==> config.mk <==
export PLATFORM = asap7
export DESIGN_NAME = sdram_frame_sched
export DESIGN_NICKNAME = d
export VERILOG_FILES = /design/src/rtl/sdram_frame_sched.sv
export SDC_FILE = /design/constraint.sdc
export NUM_CORES = 1
export LEC_CHECK = 0
export BUFFER_PORTS_ARGS = -buffer_cell BUFx2_ASAP7_75t_R
export CAP_MARGIN = 20
export CORE_UTILIZATION = 62
export CORNER = TC
export DETAILED_ROUTE_END_ITERATION = 6
export HOLD_SLACK_MARGIN = 3.0
export MAX_ROUTING_LAYER = M5
export PLACE_DENSITY_LB_ADDON = 0.3
export SYNTH_ARGS = -nofsm -noshare
export SYNTH_HDL_FRONTEND = slang
export SYNTH_SLANG_ARGS = --single-unit
==> constraint.sdc <==
# times in ps, capacitances in fF
create_clock -name REF_CLK -period 770 [get_ports REF_CLK]
set_input_delay 231 -clock REF_CLK [delete_from_list [all_inputs] [get_ports REF_CLK]]
set_output_delay 231 -clock REF_CLK [all_outputs]
set_load 5 [all_outputs]
==> src/rtl/sdram_frame_sched.sv <==
// Frame-level scheduler for the 2-port SDRAM frame buffer: vsync sync/edge detect, load strobes,
// read gating and frame/drop counters. Define FRAME_SCHED_PINGPONG_EN to enable ping-pong bank tracking.
module sdram_frame_sched #(
   parameter int LOAD_CYCLES = 4,
   parameter int SKIP_FRAMES = 2,
   parameter int VS_POL      = 1,
   parameter int CNT_W       = 8
) (
   input  logic             REF_CLK,
   input  logic             RESET,
   input  logic             Sdram_Init_Done,
   input  logic             CAM_VS,
   input  logic             DISP_VS,
   output logic             WR_LOAD,
   output logic             RD_LOAD,
   output logic             Sdram_Read_Valid,
   output logic             Sdram_PingPong_EN,
   output logic             WR_BANK,
   output logic             RD_BANK,
   output logic [CNT_W-1:0] FRAME_CNT,
   output logic [CNT_W-1:0] DROP_CNT
);

   typedef enum logic [1:0] {ST_INIT, ST_SKIP, ST_FILL, ST_RUN} state_t;

   localparam logic       VS_ACT    = (VS_POL != 0);
   localparam logic [3:0] LOAD_INIT = 4'(LOAD_CYCLES);
   localparam logic [3:0] SKIP_LAST = 4'(SKIP_FRAMES);

   logic [1:0]       cam_sync, disp_sync;
   logic             cam_lvl_d, disp_lvl_d;
   logic             cam_lvl, disp_lvl, cam_start, disp_start;
   state_t           state, state_nxt;
   logic [3:0]       skip_cnt, skip_nxt;
   logic [3:0]       wr_cnt, wr_cnt_nxt, rd_cnt, rd_cnt_nxt;
   logic             unread, unread_nxt;
   logic [CNT_W-1:0] frame_nxt, drop_nxt;
   logic             wr_load_nxt, rd_load_nxt, valid_nxt;

   assign cam_lvl    = (cam_sync[1] == VS_ACT);
   assign disp_lvl   = (disp_sync[1] == VS_ACT);
   assign cam_start  = cam_lvl & ~cam_lvl_d;
   assign disp_start = disp_lvl & ~disp_lvl_d;

   always_ff @(posedge REF_CLK) begin
      if (RESET) begin
         cam_sync   <= {2{~VS_ACT}};
         disp_sync  <= {2{~VS_ACT}};
         cam_lvl_d  <= 1'b0;
         disp_lvl_d <= 1'b0;
      end else begin
         cam_sync   <= {cam_sync[0], CAM_VS};
         disp_sync  <= {disp_sync[0], DISP_VS};
         cam_lvl_d  <= cam_lvl;
         disp_lvl_d <= disp_lvl;
      end
   end

   always_comb begin
      state_nxt  = state;
      skip_nxt   = skip_cnt;
      wr_cnt_nxt = (wr_cnt != 4'd0) ? wr_cnt - 4'd1 : wr_cnt;
      rd_cnt_nxt = (rd_cnt != 4'd0) ? rd_cnt - 4'd1 : rd_cnt;
      unread_nxt = unread;
      frame_nxt  = FRAME_CNT;
      drop_nxt   = DROP_CNT;
      unique case (state)
         ST_INIT: begin
            skip_nxt   = 4'd0;
            wr_cnt_nxt = 4'd0;
            rd_cnt_nxt = 4'd0;
            unread_nxt = 1'b0;
            if (Sdram_Init_Done) state_nxt = ST_SKIP;
         end
         ST_SKIP: begin
            if (cam_start) begin
               if (skip_cnt == SKIP_LAST) begin
                  state_nxt  = ST_FILL;
                  wr_cnt_nxt = LOAD_INIT;
               end else begin
                  skip_nxt = skip_cnt + 4'd1;
               end
            end
         end
         ST_FILL: begin
            if (cam_start) begin
               state_nxt  = ST_RUN;
               wr_cnt_nxt = LOAD_INIT;
            end
         end
         ST_RUN: begin
            if (cam_start) begin
               wr_cnt_nxt = LOAD_INIT;
               unread_nxt = 1'b1;
               if (!(&FRAME_CNT)) frame_nxt = FRAME_CNT + CNT_W'(1);
               if (unread && !disp_start && !(&DROP_CNT)) drop_nxt = DROP_CNT + CNT_W'(1);
            end
            if (disp_start) begin
               rd_cnt_nxt = LOAD_INIT;
               if (!cam_start) unread_nxt = 1'b0;
            end
         end
      endcase
      // Losing SDRAM init overrides everything else; counters are kept.
      if (!Sdram_Init_Done) state_nxt = ST_INIT;
      wr_load_nxt = (state_nxt == ST_INIT) || (state_nxt == ST_SKIP) || (wr_cnt_nxt != 4'd0);
      rd_load_nxt = (state_nxt != ST_RUN) || (rd_cnt_nxt != 4'd0);
      valid_nxt   = (state_nxt == ST_RUN);
   end

   always_ff @(posedge REF_CLK) begin
      if (RESET) begin
         state            <= ST_INIT;
         skip_cnt         <= 4'd0;
         wr_cnt           <= 4'd0;
         rd_cnt           <= 4'd0;
         unread           <= 1'b0;
         FRAME_CNT        <= '0;
         DROP_CNT         <= '0;
         WR_LOAD          <= 1'b1;
         RD_LOAD          <= 1'b1;
         Sdram_Read_Valid <= 1'b0;
      end else begin
         state            <= state_nxt;
         skip_cnt         <= skip_nxt;
         wr_cnt           <= wr_cnt_nxt;
         rd_cnt           <= rd_cnt_nxt;
         unread           <= unread_nxt;
         FRAME_CNT        <= frame_nxt;
         DROP_CNT         <= drop_nxt;
         WR_LOAD          <= wr_load_nxt;
         RD_LOAD          <= rd_load_nxt;
         Sdram_Read_Valid <= valid_nxt;
      end
   end

`ifdef FRAME_SCHED_PINGPONG_EN
   logic wr_bank_q, rd_bank_q;

   // The reader takes the half opposite to the one being written before this cycle's toggle.
   always_ff @(posedge REF_CLK) begin
      if (RESET) begin
         wr_bank_q <= 1'b0;
         rd_bank_q <= 1'b0;
      end else if (state == ST_RUN) begin
         if (cam_start)  wr_bank_q <= ~wr_bank_q;
         if (disp_start) rd_bank_q <= ~wr_bank_q;
      end
   end

   assign Sdram_PingPong_EN = 1'b1;
   assign WR_BANK           = wr_bank_q;
   assign RD_BANK           = rd_bank_q;
`else
   assign Sdram_PingPong_EN = 1'b0;
   assign WR_BANK           = 1'b0;
   assign RD_BANK           = 1'b0;
`endif

endmodule

==> asap7_excerpts/config.mk <==
# Some lines of asap7/config.mk
# The design's config.mk overrides what is set with ?=.
export DONT_USE_CELLS          = *x1p*_ASAP7* *xp*_ASAP7*
export DONT_USE_CELLS          += SDF* ICG*
export MIN_ROUTING_LAYER       ?= M2
export MIN_CLK_ROUTING_LAYER   ?= M4
export MAX_ROUTING_LAYER       ?= M7
==> asap7_excerpts/tech.lef <==
# Some lines of asap7/lef/asap7_tech_1x_201209.lef
LAYER M1
  TYPE ROUTING ;
  DIRECTION VERTICAL ;
  PITCH 0.036 ;
  WIDTH 0.018 ;
END M1
LAYER M2
  TYPE ROUTING ;
  DIRECTION HORIZONTAL ;
  WIDTH 0.018 ;
  PITCH 0.045 0.036 ;
END M2
LAYER M3
  TYPE ROUTING ;
  DIRECTION VERTICAL ;
  PITCH 0.036 ;
  WIDTH 0.018 ;
END M3
LAYER M4
  TYPE ROUTING ;
  DIRECTION HORIZONTAL ;
  PITCH 0.048 ;
  WIDTH 0.024 ;
END M4
LAYER M5
  TYPE ROUTING ;
  DIRECTION VERTICAL ;
  PITCH 0.048 ;
  WIDTH 0.024 ;
END M5
LAYER M6
  TYPE ROUTING ;
  DIRECTION HORIZONTAL ;
  PITCH 0.064 ;
  WIDTH 0.032 ;
END M6
LAYER M7
  TYPE ROUTING ;
  DIRECTION VERTICAL ;
  PITCH 0.064 ;
  WIDTH 0.032 ;
  TYPE ROUTING ;
  DIRECTION VERTICAL ;
END M7
# Some lines of asap7/lef/asap7sc7p5t_28_R_1x_220121a.lef
SITE asap7sc7p5t
  CLASS CORE ;
  SIZE 0.054 BY 0.270 ;
END asap7sc7p5t
==> asap7_excerpts/setRC.tcl <==
# Some lines of asap7/setRC.tcl
# kohm/um and fF/um, for estimates until the routed wires are extracted.
set_layer_rc -layer M2 -resistance 4.62311E-02 -capacitance 1.84542E-01
set_layer_rc -layer M3 -resistance 3.63251E-02 -capacitance 1.53955E-01
set_layer_rc -layer M4 -resistance 2.03083E-02 -capacitance 1.89434E-01
set_layer_rc -layer M5 -resistance 1.93005E-02 -capacitance 1.71593E-01
set_layer_rc -layer M6 -resistance 1.18619E-02 -capacitance 1.76146E-01
set_layer_rc -layer M7 -resistance 1.25311E-02 -capacitance 1.47030E-01
set_wire_rc -signal -resistance 3.23151E-02 -capacitance 1.73323E-01
set_wire_rc -clock -resistance 5.13971E-02 -capacitance 1.44549E-01
==> asap7_excerpts/cells.lib <==
/* An excerpt, not the whole library; the values are those that the flow read. It holds, for a
   selection of cell families, the type with the most total area after synthesis of run 1. It also
   covers part of the worst setup path after synthesis of run 1. Delay tables are given for some
   arcs of that path, cut to the rows and columns near its slews and loads. The other tables are
   samples, cut to their first index points. All files have the units and conditions of the first.
   Everything else is left out. */
/* asap7/lib/NLDM/asap7sc7p5t_INVBUF_RVT_TT_nldm_220122.lib.gz */
library (asap7sc7p5t_INVBUF_RVT_TT_nldm_211120) {
  delay_model : table_lookup;
  capacitive_load_unit (1,ff);
  leakage_power_unit : "1pW";
  time_unit : "1ps";
  voltage_unit : "1V";
  nom_temperature : 25;
  nom_voltage : 0.7;
  operating_conditions (PVT_0P7V_25C) {
    process : 1;
    temperature : 25;
    voltage : 0.7;
  }
  lu_table_template (delay_template_7x7_x1) {
    variable_1 : input_net_transition;
    variable_2 : total_output_net_capacitance;
  }
  cell (BUFx2_ASAP7_75t_R) {
    area : 0.0729;
    pin (Y) {
      direction : output;
      function : "A";
      timing () {
        related_pin : "A";
        timing_sense : positive_unate;
        timing_type : combinational;
        cell_rise (delay_template_7x7_x1) {
          index_1 ("20, 40, 80");
          index_2 ("2.88, 5.76");
          values ( \
            "25.515, 31.5351", \
            "31.04, 37.1229", \
            "38.488, 44.615" \
          );
        }
        cell_fall (delay_template_7x7_x1) {
          index_1 ("5, 10, 20");
          index_2 ("2.88, 5.76, 11.52");
          values ( \
            "21.5177, 26.7805, 36.4587", \
            "23.2247, 28.4881, 38.1668", \
            "26.8191, 32.0155, 41.7962" \
          );
        }
      }
    }
    pin (A) {
      direction : input;
      capacitance : 0.534279;
    }
  }
  cell (INVx1_ASAP7_75t_R) {
    area : 0.04374;
    leakage_power () {
      value : 51.1588;
    }
    pin (Y) {
      direction : output;
      function : "!A";
      timing () {
        related_pin : "A";
        timing_sense : negative_unate;
        timing_type : combinational;
        cell_rise (delay_template_7x7_x1) {
          index_1 ("20, 40");
          index_2 ("2.88, 5.76");
          values ( \
            "21.1646, 32.4575", \
            "28.2361, 39.9619" \
          );
        }
      }
    }
    pin (A) {
      direction : input;
      capacitance : 0.619928;
    }
  }
}
/* asap7/lib/NLDM/asap7sc7p5t_SEQ_RVT_TT_nldm_220123.lib */
library (asap7sc7p5t_SEQ_RVT_TT_nldm_220123) {
  power_lut_template (passive_power_template_7x1) {
    variable_1 : input_transition_time;
  }
  cell (DFFHQNx1_ASAP7_75t_R) {
    area : 0.2916;
    leakage_power () {
      value : 229.737;
    }
    pin (QN) {
      direction : output;
      function : "IQN";
    }
    pin (CLK) {
      direction : input;
      capacitance : 0.474736;
      internal_power () {
        when : "(!D * !QN)";
        fall_power (passive_power_template_7x1) {
          index_1 ("5, 10");
          values ( \
            "0.573837, 0.570405" \
          );
        }
      }
    }
    pin (D) {
      direction : input;
      capacitance : 0.558822;
    }
    ff (IQN,IQNN) {
      clocked_on : "CLK";
      next_state : "!D";
    }
  }
}
/* asap7/lib/NLDM/asap7sc7p5t_SIMPLE_RVT_TT_nldm_211120.lib.gz */
library (asap7sc7p5t_SIMPLE_RVT_TT_nldm_211120) {
  lu_table_template (delay_template_7x7_x1) {
    variable_1 : input_net_transition;
    variable_2 : total_output_net_capacitance;
  }
  cell (AND3x1_ASAP7_75t_R) {
    area : 0.08748;
    pin (Y) {
      direction : output;
      function : "(A * B * C)";
      timing () {
        related_pin : "A";
        timing_sense : positive_unate;
        timing_type : combinational;
        cell_rise (delay_template_7x7_x1) {
          index_1 ("10, 20, 40");
          index_2 ("0.72, 1.44");
          values ( \
            "23.199, 27.0287", \
            "26.0651, 29.7847", \
            "30.938, 34.7693" \
          );
        }
      }
    }
    pin (A) {
      direction : input;
      capacitance : 0.589755;
    }
    pin (B) {
      direction : input;
      capacitance : 0.553015;
    }
    pin (C) {
      direction : input;
      capacitance : 0.55229;
    }
  }
  cell (NOR2x1_ASAP7_75t_R) {
    area : 0.08748;
    leakage_power () {
      value : 82.0628;
    }
    pin (Y) {
      direction : output;
      function : "(!A * !B)";
    }
    pin (A) {
      direction : input;
      capacitance : 1.00136;
    }
    pin (B) {
      direction : input;
      capacitance : 1.01718;
    }
  }
  cell (OR4x1_ASAP7_75t_R) {
    area : 0.10206;
    leakage_power () {
      value : 88.8269;
    }
    pin (Y) {
      direction : output;
      function : "(A) + (B) + (C) + (D)";
    }
    pin (A) {
      direction : input;
      capacitance : 0.596175;
    }
    pin (B) {
      direction : input;
      capacitance : 0.551855;
    }
    pin (C) {
      direction : input;
      capacitance : 0.547777;
    }
    pin (D) {
      direction : input;
      capacitance : 0.567232;
    }
  }
}
**Yosys cells after proc, flatten, opt, wreduce, memory -nomap -nowiden**

Index checks and enable logic that the tools add are counted.

- Bits in registers: 40
- Bits of input ports: 5

- $add $sub $neg: 5
- Equality and inequality tests: 9
- Muxes and demuxes: 20
- Bitwise operators: 5
- Reductions and logical operators: 21

Operators by type and width:

| operator | number |
|---|---|
| 4-bit two-way mux | 8 |
| 8-bit by 1-bit adder with 8-bit output (second input constant) | 2 |
| 4-bit case mux with 2 select lines | 2 |
| 8-bit AND reduction | 2 |
| 4-bit nonzero test | 4 |
| 4-bit case mux with 3 select lines | 1 |
| 3-bit AND reduction | 3 |
| 2-bit two-way mux | 4 |
| 4-bit by 1-bit subtractor with 4-bit output (second input constant) | 2 |
| 2-bit equality test (second input constant) | 3 |
| 2-bit inequality test (second input constant) | 3 |
| 2-bit case mux with 3 select lines | 1 |
| 4-bit by 1-bit adder with 4-bit output (second input constant) | 1 |
| 2-bit by 1-bit equality test with 1-bit output (second input constant) | 2 |
| 4-bit by 2-bit equality test with 1-bit output (second input constant) | 1 |
| 2-bit logical NOT | 2 |
| 2-bit nonzero test | 2 |
| 1-bit logical OR | 3 |
| 1-bit two-way mux | 3 |
| 1-bit NOT | 3 |
| 1-bit bitwise AND | 2 |
| 1-bit logical AND | 2 |
| 1-bit logical NOT | 2 |
| 1-bit case mux with 2 select lines | 1 |
| 2-bit OR reduction | 1 |

**Logic depth before layout (Yosys ltp)**

Gate-level depths: netlist of run 1.

- Depth after elaboration: 8
- Mapped depth: 6
- Mapped depth without buffers: 5

**Worst setup path after synthesis of run 1**

No wires, ideal clock.

- Path type: input to register
- Start point: in RESET
- End point: reg DROP_CNT[2]
- Library setup time: 20.3 ps
- Arrival time: 342.3 ps
- Data required time: 749.7 ps
- Slack: 407.3 ps
- Stages: 4
- Buffers on the path: 2
- Path through: BUFx2 -> INVx1 -> BUFx2 -> AND3x1

RTL lines:

| element | line | RTL |
|---|---|---|
| start: declaration | 10 | `input logic RESET,` |
| end signal: assignment | 130 | `DROP_CNT <= drop_nxt;` |
| end: declaration | 21 | `output logic [CNT_W-1:0] DROP_CNT` |

No word-level cell between the ends.

**Worst setup path after layout of run 1**

- Start point: reg FRAME_CNT[4]
- End point: out FRAME_CNT[4]

RTL lines:

| element | line | RTL |
|---|---|---|
| start: declaration | 20 | `output logic [CNT_W-1:0] FRAME_CNT,` |
| start signal: assignment | 129 | `FRAME_CNT <= frame_nxt;` |

No word-level cell between the ends.

**Cells and area after synthesis of run 1, for the excerpt's cell types**

Cells by type:

| cell | number | total area (um^2) |
|---|---|---|
| DFFHQNx1 | 40 | 11.664 |
| INVx1 | 40 | 1.750 |
| NOR2x1 | 19 | 1.662 |
| OR4x1 | 13 | 1.327 |
| AND3x1 | 15 | 1.312 |
| BUFx2 | 7 | 0.510 |
| other types (21) | 86 | 9.171 |
| all cells | 220 | 27.396 |

**Slew, load and delay along the worst setup path after synthesis of run 1**

No wires, ideal clock.

- Path type: input to register
- Input arrival: 231.0 ps

Arc by arc:

| cell | timing arc | transitions | slew at the input (ps) | fanout | load capacitance (fF) | arc delay (ps) |
|---|---|---|---|---|---|---|
| BUFx2 | A->Y | fall->fall | 0.0 | 9 | 6.39 | 26.1 |
| INVx1 | A->Y | fall->rise | 25.7 | 6 | 3.10 | 24.0 |
| BUFx2 | A->Y | rise->rise | 32.2 | 10 | 5.36 | 34.1 |
| AND3x1 | A->Y | rise->rise | 27.6 | 1 | 0.56 | 27.1 |

- Arrival time: 342.3 ps
- Data required time: 749.7 ps
- Slack: 407.3 ps

==> results of run 1 <==
## Yosys cell counts (all sizes together), types with 5 or more instances
master / instances / area share [%]
NAND2: 10 / 3.2
AOI21: 5 / 2.1
OR5: 5 / 2.1
AND3: 16 / 5.2
AO21: 7 / 2.2
OA21: 7 / 2.6
DFFHQN: 40 / 43
OR4: 13 / 4.8
OA211: 8 / 3.4
OR3: 10 / 3.2
BUF: 9 / 2.9
AND2: 14 / 4.5
INV: 40 / 6.4
NOR2: 19 / 6.1
## final timing paths
path,depth (start not counted),end,slack (ps)
setup reg to reg,4,DROP_CNT[6],485
hold reg to reg,1,disp_sync[1],48
hold / removal,1,disp_sync[1],48
setup / recovery,2,FRAME_CNT[4],360
## flip-flops by register name, indices dropped and copies added (netlist names), 2 cells and up
| name | flops |
|---|---|
| DROP_CNT | 8 |
| FRAME_CNT | 8 |
| rd_cnt | 4 |
| skip_cnt | 4 |
| wr_cnt | 4 |
| cam_sync | 2 |
| disp_sync | 2 |
| state | 2 |
## worst max-delay path, stage by stage (launching register included)
cell	delay (ps)
DFFHQNx1	78
INVx1	17
BUFx2	30
## kinds of logic after synthesis
group                     count (synthesis)  share of synthesized area (%)
DFF                                      40                           42.6
AOI/OAI and AO/OA                        35                           15.0
xor gates and xnor gates                  5                           2.93
other                                     1                          0.160
buffers and inverters                    49                           9.31
and+or+nand+nor                          90                           30.1
## placed cells by master, fill, tap and decap left out, types with 2 or more instances in the layout
cell type and n:
TIELOx1 3, OR2x2 2, AND2x2 14, INVx1 40, AO21x1 7, XNOR2x2 4, OA211x2 8, OR4x1 13
AND3x1 15, NOR2x1 19, AOI21x1 5, OA21x2 7, DFFHQNx1 40, BUFx4f 2, BUFx2 28, NAND2x1 10
OAI21x1 3, OR5x1 5, OR3x1 10
## cell type report
type / instances / area [um2]
multi-input cells: 130 / 13.1
clock buffers: 7 / 0.598
inverters: 40 / 1.75
clock inverters: 1 / 0.0729
well taps: 48 / 1.40
flip-flops and latches: 40 / 11.7
tie cells: 3 / 0.131
repair buffers: 23 / 1.68
fillers: 250 / 12.3
## where the power goes
part           total (mW)  switching, mW  internal (mW)
clock              0.0315         0.0197         0.0118
combinational     0.00380        0.00258        0.00120
sequential         0.0618       0.000551         0.0613
total              0.0971         0.0228         0.0743
## stage by stage
step / utilization [%] / area [um2] / worst slack, ps / total power, mW
6_report: 71.3 / 30.4 / 360 / 0.0971
3_3_place_gp: 69.7 / 29.8 / 352 / 0.0684
4_1_cts: 71.3 / 30.4 / 358 / 0.0977
5_1_grt: 71.3 / 30.4 / 351 / 0.0994
3_5_place_dp: 69.7 / 29.8 / 351 / 0.0684
2_1_floorplan: - / 27.5 / 407 / 0.0682
## layer usage
layer | vias to the layer above | part of all wire [%]
M1 | 771 | -
M2 | 899 | 44
M3 | 68 | 47
M4 | 21 | 5.4
M5 | 0 | 2.6
M6 | 0 | 0
M7 | - | 0
==> results.yml, run 1 <==
critical_path:
  criticalPathCategory: "reg2out"
  r2r-start: "state[0]"
  crit_arrival_ps: 179
  required_ps: 539
  path_max_fanout: 6
  cp-end-kind: "primary output"
  start_kind: "flip-flop"
  cp-startpoint: "FRAME_CNT[4]"
clock_tree:
  post-cts-setup-buffer-count: 0
  h-tree-depth: 2
  cts_made_buffers: 5
  cts-root-buf: "BUFx2"
  path_clk_slew_ps: 36
  clkSinkCount: 40
  post_cts_resized: 0
  hold_buffers: 0
  clk_path_buf_depth: 2
  insertion_delay_ps: 54
  cts_tree: "done"
placement:
  io_buffers: 23
  place_inst: 284
  hpwlAfterDp_um: 298
  gp_congestion: 0.543
detailed_routing:
  dr_wl_m4_um: 21
  wl_um: 392
  vias: 1759
  first_iter_violations: 42
  routedLengthm2_um: 173
  m3_length_um: 186
  postRouteAntennaNets: 0
  route.detailed.drc: 0
  wl_per_cell_um: 1.34
  vias_per_cell: 6.02
  detail_route.first_pass.iterations: 3
sta:
  setup_tns_ps: 0
  slew_violations: 0
  setup_viol: 0
  worst_pin_slew_ps: 105
  period_needed_ps: 410
  hold_viol_final: 0
  max_slew_margin_pct: 67.1
  holdWs_ps: 48.2
  final.period_utilization_pct: 53.3
  rsz0062_at_grt: "false"
  max_freq_mhz: 2440
  fin_worst_skew_ps: 5.56
pwr:
  vdd.ir_drop.worst_mv: 0.690
  leakagePower_nw: 27.6
  p_per_area_mw_per_mm2: 3190
grt:
  use_m3_pct: 13.2
  grt_use_m4_pct: 2.34
  grt-busiest-layer: "M2"
  grt_max_degree: 19
  grt_first_pass_wirelength_um: 673
  overflow: 0
  grtUsagem2_pct: 15.3
  grtUsageTotal_pct: 9.00
  grt_pass1_vias: 1701
die:
  dieArea_um2: 74.8
  placementRows: 24
  die_h_um: 8.65
  coreArea_um2: 42.7
  die_w_um: 8.65
  initial_core_util_pct: 64.2
  ios: 27
synth:
  seq_area_frac_synth_pct: 42.6
  synth_warnings: 1
  netlist_area_um2: 27.4
  synthDistinctLibCells: 27
  async_flop_share_pct: 0
  syn_area_per_cell_um2: 0.125
  ys_seq_elements: 40
  syn_inst: 220
  ys.flop_type: "DFFHQNx1"
layout:
  instances_no_fill: 292
  nets: 248
  drive_gt1_share_pct: 28.7
  area_delta_synth_final_pct: 11.1
  antenna_cells: 0
hold_path:
  hold_start: "disp_sync[0]"
  hold_path_class: "reg2reg"
run:
  maxCapViolations: 0
outcome:
  status: "finished, final reports clean"
(Power assumes the default switching activity.)
==> inputs of run 2 (changes only) <==
--- a/config.mk
+++ b/config.mk
@@ -5,9 +5,10 @@
 export SDC_FILE = /design/constraint.sdc
 export NUM_CORES = 1
 export LEC_CHECK = 0
+export ABC_AREA = 1
 export BUFFER_PORTS_ARGS = -buffer_cell BUFx2_ASAP7_75t_R
 export CAP_MARGIN = 20
-export CORE_UTILIZATION = 62
+export CORE_UTILIZATION = 53
 export CORNER = TC
 export DETAILED_ROUTE_END_ITERATION = 6
 export HOLD_SLACK_MARGIN = 3.0
==> constraint.sdc (replaced) <==
# times in ps, capacitances in fF
create_clock -name REF_CLK -period 370 [get_ports REF_CLK]
set_input_delay 111 -clock REF_CLK [delete_from_list [all_inputs] [get_ports REF_CLK]]
set_output_delay 111 -clock REF_CLK [all_outputs]
set_load 5 [all_outputs]
==> run 2 against run 1 <==
Worst setup slack got worse by 290 ps. Die area rose by 29%. Worst hold slack got worse by 0.31 ps. Total power rose by 110%. Routed wire length rose by 9.4%. Register-to-register slack got worse by 390 ps. Count of clock-buffer cells in the layout did not move. Critical path depth did not move. Non-clock buffer count rose by 1. Clock skew fell by 0.13 ps. Sequential cell count did not move. Cell count rose by 15%. Critical path type unchanged.
==> results.yml, run 2 <==
synth:
  synthTopCellsByArea: "DFFHQNx1 (36%), AOI21x1 (8.2%), NAND2x1 (7.5%)"
  netlist_area_um2: 32.6
  syn_inst: 257
  yosysTopAreaCell: "DFFHQNx1"
  seq_area_frac_synth_pct: 35.8
  synthDistinctLibCells: 27
  synth_warnings: 1
  syn_area_per_cell_um2: 0.127
  synth_common_cells: "DFFHQNx1 (40), INVx1 (40), NAND2x1 (28)"
  yosys.area.top_type_share_pct: 35.8
  ys_seq_elements: 40
  async_flop_share_pct: 0
  ys.flop_type: "DFFHQNx1"
clock_tree:
  h-tree-depth: 2
  clk_path_buf_depth: 2
  post-cts-setup-buffer-count: 0
  hold_buffers: 0
  clkSinkCount: 40
  cts_tree: "done"
  path_clk_slew_ps: 37
  insertion_delay_ps: 54
  cts_made_buffers: 5
  cts-root-buf: "BUFx2"
  post_cts_resized: 0
detailed_routing:
  route.detailed.drc: 0
  vias_per_cell: 5.78
  wl_per_cell_um: 1.27
  wl_um: 429
  postRouteAntennaNets: 0
  first_iter_violations: 18
  detail_route.first_pass.iterations: 3
  vias: 1948
hold_path:
  hold_path_class: "reg2reg"
  min_path_cells: 1
grt:
  grt_use_m4_pct: 1.58
  grtUsagem2_pct: 14.0
  grt-busiest-layer: "M2"
  overflow: 0
  grt_pass1_vias: 1886
  grt_first_pass_wirelength_um: 763
  grt_max_degree: 17
  use_m3_pct: 10.9
  grtUsageTotal_pct: 7.66
run:
  maxCapViolations: 0
critical_path:
  path_max_fanout: 5
  cp-end-kind: "primary output"
  path_cells: "INVx1, BUFx2"
  criticalPathCategory: "reg2out"
  required_ps: 259
  start_kind: "flip-flop"
  slowest_stage: "DFFHQNx1"
  slowest_delay_ps: 79
  cp_num_cells: 2
  reg2reg_depth: 7
  crit_arrival_ps: 193
  crit_family: "flip-flops"
  worst-path-buf-inv: 2
sta:
  setup_tns_ps: 0
  rsz0062_at_grt: "false"
  worst_pin_slew_ps: 73.0
  period_needed_ps: 304
  setup_viol: 0
  slew_violations: 0
  max_slew_margin_pct: 77.2
  fin_worst_skew_ps: 5.43
  hold_viol_final: 0
  final.period_utilization_pct: 82.1
  max_freq_mhz: 3290
die:
  ios: 27
  die_w_um: 9.84
  placementRows: 28
  coreArea_um2: 58.8
  dieArea_um2: 96.8
  initial_core_util_pct: 55.4
  die_h_um: 9.84
layout:
  antenna_cells: 0
  mostFrequentLayoutCells: "DFFHQNx1 (40), INVx1 (40), BUFx2 (30)"
  stdcell_area_um2: 35.7
  nets: 285
  nFillCells: 323
  area_delta_synth_final_pct: 9.53
  reg_top3: "DROP_CNT: 8 flops, FRAME_CNT: 8 flops"
  drive_gt1_share_pct: 25.6
placement:
  place_area_um2: 35.1
  gp_congestion: 0.544
  io_buffers: 23
  hpwlAfterDp_um: 336
outcome:
  status: "finished, final reports clean"
pwr:
  leakagePower_nw: 31.1
  p_per_area_mw_per_mm2: 5650
  vdd.ir_drop.worst_mv: 1.82
-- run 2: changes by cell type in the layout (fill, tap and decap cells not counted), moves of 6 or more --
cell | before | now
OA211x2 | 8 | 2
OR3x1 | 10 | 2
AND3x1 | 15 | 3
AOI21x1 | 5 | 23
NOR3x1 | 0 | 12
OR4x1 | 13 | 1
NOR2x1 | 19 | 25
NAND2x1 | 10 | 28
XOR2x2 | 1 | 9
OAI21x1 | 3 | 16
-- run 2: cell families (layout without fill, tap and decap cells) --
group	Yosys count	after routing	synth area share [%]
buffers and inverters	54	76	9.27
other	1	3	0.134
AO/OA/AOI/OAI	57	57	19.7
XOR/XNOR	9	9	4.43
AND/OR/NAND/NOR	96	96	30.6
flip-flops	40	40	35.8
-- run 2: path summary, 6_finish.rpt --
kind | from | to | slack, ps
max | FRAME_CNT[0] | FRAME_CNT[0] | 66
min reg2reg | cam_sync[0] | cam_sync[1] | 48
max reg2reg | state[1] | DROP_CNT[6] | 97
min | cam_sync[0] | cam_sync[1] | 48
-- run 2: layout make-up --
type / instances / area (um2) / area share (%)
clock inverter: 1 / 0.102 / 0.286
timing repair buffer: 24 / 1.76 / 4.94
inverter: 44 / 2.03 / 5.68
sequential: 40 / 11.7 / 32.7
multi-input combinational: 162 / 17.8 / 50.0
clock buffer: 7 / 0.510 / 1.43
tap: 56 / 1.63 / 4.58
tie: 3 / 0.131 / 0.368
-- run 2: power by group --
part / leakage (nW) / switching [mW] / internal, mW / total [mW]
clock network: 0.605 / 0.0417 / 0.0208 / 0.0625
registers: 8.77 / 0.000870 / 0.128 / 0.128
logic: 21.7 / 0.00782 / 0.00266 / 0.0105
-- run 2: worst reg2reg max path, stage by stage, from the launching register on --
cell,delay (ps)
DFFHQNx1,86
NOR2x2,32
NAND2x2,43
NOR2x2,29
INVx5,20
NOR3x1,24
OAI21x1,24
NOR2x2,14
-- run 2: metal layers --
layer  wire length, um  up-vias  part of all wire, %
M7                   0        -                    0
M4                  20       18                  4.7
M5                  13        0                  3.0
M2                 196     1031                   46
M6                   0        0                    0
M1                   -      845                    -
M3                 198       54                   46
-- run 2: metrics by stage --
step	power, mW	std cells	hold WS (ps)	util (%)	setup WS [ps]
4_1_cts	0.203	337	48.3	60.7	64.1
3_5_place_dp	0.145	329	49.2	59.6	83.6
5_1_grt	0.208	337	49.5	60.7	54.1
6_report	0.201	337	47.9	60.7	66.3
3_3_place_gp	0.145	329	49.0	59.6	85.1
2_1_floorplan	0.145	259	48.9	-	120
==> inputs of run 3 (changes only) <==
--- a/config.mk
+++ b/config.mk
@@ -5,10 +5,10 @@
 export SDC_FILE = /design/constraint.sdc
 export NUM_CORES = 1
 export LEC_CHECK = 0
-export ABC_AREA = 1
+export ABC_AREA = 0
 export BUFFER_PORTS_ARGS = -buffer_cell BUFx2_ASAP7_75t_R
 export CAP_MARGIN = 20
-export CORE_UTILIZATION = 53
+export CORE_UTILIZATION = 57
 export CORNER = TC
 export DETAILED_ROUTE_END_ITERATION = 6
 export HOLD_SLACK_MARGIN = 3.0
==> constraint.sdc (replaced) <==
# times in ps, capacitances in fF
create_clock -name REF_CLK -period 290 [get_ports REF_CLK]
set_input_delay 87 -clock REF_CLK [delete_from_list [all_inputs] [get_ports REF_CLK]]
set_output_delay 87 -clock REF_CLK [all_outputs]
set_load 5 [all_outputs]
==> run 3 against run 2 <==
Combinational power rose by 14%. Global-route usage grew 1.3 points. Register-to-register slack worse by 84 ps. Utilization is 7.3 points higher. Sequential share of layout area increased by 4.4 points.
==> results.yml, run 3 (synthesis results as in run 1) <==
placement:
  post-place-ws_ps: 19.9
  io_buffers: 23
  gp_congestion: 0.534
  place_inst: 295
  hpwlAfterDp_um: 314
clock_tree:
  path_clk_slew_ps: 40
  clkSinkCount: 40
  post-cts-setup-buffer-count: 0
  cts_tree: "done"
  h-tree-depth: 2
  cts_made_buffers: 5
  cts-root-buf: "BUFx2"
  post_cts_resized: 0
  clk_path_buf_depth: 2
  insertion_delay_ps: 55
  hold_buffers: 0
die:
  placementRows: 25
  initial_core_util_pct: 59.2
  ios: 27
  die_w_um: 8.93
  coreArea_um2: 46.3
  dieArea_um2: 79.8
  die_h_um: 8.93
outcome:
  status: "finished, final reports clean"
detailed_routing:
  first_iter_violations: 25
  detail_route.first_pass.iterations: 3
  vias: 1830
  wl_um: 408
  vias_per_cell: 6.04
  route.detailed.drc: 0
  postRouteAntennaNets: 0
  wl_per_cell_um: 1.35
layout:
  nFillCells: 266
  reg_top3: "DROP_CNT: 8 flops, FRAME_CNT: 8 flops"
  nets: 257
  drive_gt1_share_pct: 31.2
  mostFrequentLayoutCells: "DFFHQNx1 (40), INVx1 (40), BUFx2 (28)"
  instances_no_fill: 303
  antenna_cells: 0
  area_delta_synth_final_pct: 14.9
  final_core_util_pct: 68.0
sta:
  worst_slack_ps: 13.2
  hold_viol_final: 0
  fin_worst_skew_ps: 5.76
  max_slew_margin_pct: 68.5
  final.period_utilization_pct: 95.4
  period_needed_ps: 277
  setup_viol: 0
  max_freq_mhz: 3610
  holdWs_ps: 43.0
  slew_violations: 0
  rsz0062_at_grt: "false"
  worst_pin_slew_ps: 101
  setup_tns_ps: 0
pwr:
  p_int_mw: 0.215
  leakagePower_nw: 29.6
  power.switching_mw: 0.0638
  clkPwrFrac_pct: 37.2
  seqPwrFrac_pct: 58.5
  vdd.ir_drop.worst_mv: 2.39
  p_per_area_mw_per_mm2: 8860
  netSwitchingFraction_pct: 22.9
  pwr-share-comb_pct: 4.3
critical_path:
  slowest_delay_ps: 68
  path_cells: "OR4x1, OR5x1, OR3x1, NAND2x1, AND3x2"
  path_max_fanout: 4
  crit_arrival_ps: 319
  worst-path-buf-inv: 0
  required_ps: 332
  criticalPathCategory: "reg2reg"
  crit_family: "simple AND/OR/NAND/NOR gates"
  cp-end-kind: "flip-flop"
  slowest_stage: "DFFHQNx1"
  start_kind: "flip-flop"
run:
  maxCapViolations: 0
hold_path:
  hold_path_class: "in2reg"
grt:
  grt_first_pass_wirelength_um: 701
  grtUsageTotal_pct: 8.97
  overflow: 0
  grt_max_degree: 16
  grt_pass1_vias: 1803
[run 3: changes by cell type in the layout (fill, tap and decap cells not counted), moves of 6 or more]
| cell | change |
|---|---|
| BUFx3 | +8 |
| XOR2x2 | -8 |
| NOR3x1 | -12 |
| OA211x2 | +6 |
| OR3x1 | +8 |
| OAI21x1 | -13 |
| OR4x1 | +12 |
| NOR2x1 | -6 |
| AOI21x1 | -18 |
| AND3x1 | +12 |
| NAND2x1 | -18 |
[run 3: worst paths after layout]
kind,startpoint,slack (ps),end,cells past startpoint
hold reg to reg,disp_sync[0],48,disp_sync[1],1
setup / recovery,FRAME_CNT[1],13,FRAME_CNT[6],5
setup reg to reg,FRAME_CNT[1],13,FRAME_CNT[6],5
hold / removal,CAM_VS,43,cam_sync[0],2
[run 3: per-layer routing]
layer  up-vias  share of wire [%]  global-route usage [%]  wire (um)
M1         789                  -                       -          -
M2         936                 38                    13.4        157
M5           0                4.7                    3.02         19
M4          24                7.4                    2.94         30
M7           -                  0                       -          0
M6           0                  0                       -          0
M3          81                 49                    14.2        201
[run 3: layout make-up]
type	instances	area [um2]	share of cell area [%]
Clock buffer	7	0.773	2.45
Clock inverter	1	0.102	0.324
Inverter	40	1.75	5.56
Multi-Input combinational cell	130	13.1	41.7
Sequential cell	40	11.7	37.1
Tap cell	50	1.46	4.63
Tie cell	3	0.131	0.417
Timing Repair Buffer	32	2.46	7.83
[run 3: metrics by stage]
| stage | total power [mW] | instance area (um2) |
|---|---|---|
| 6_report | 0.279 | 31.5 |
| 3_5_place_dp | 0.183 | 30.6 |
| 2_1_floorplan | 0.181 | 27.5 |
| 5_1_grt | 0.285 | 31.5 |
| 3_3_place_gp | 0.183 | 30.6 |
| 4_1_cts | 0.280 | 31.5 |
[run 3: power by group through the flow]
stage	sequential (mW)	combinational (mW)	clock [mW]
after floorplan	0.171	0.0102	0
after global placement	0.171	0.0119	0
after detailed placement	0.171	0.0120	0
after CTS	0.163	0.0120	0.105
after global routing	0.163	0.0126	0.109
final	0.163	0.0120	0.104
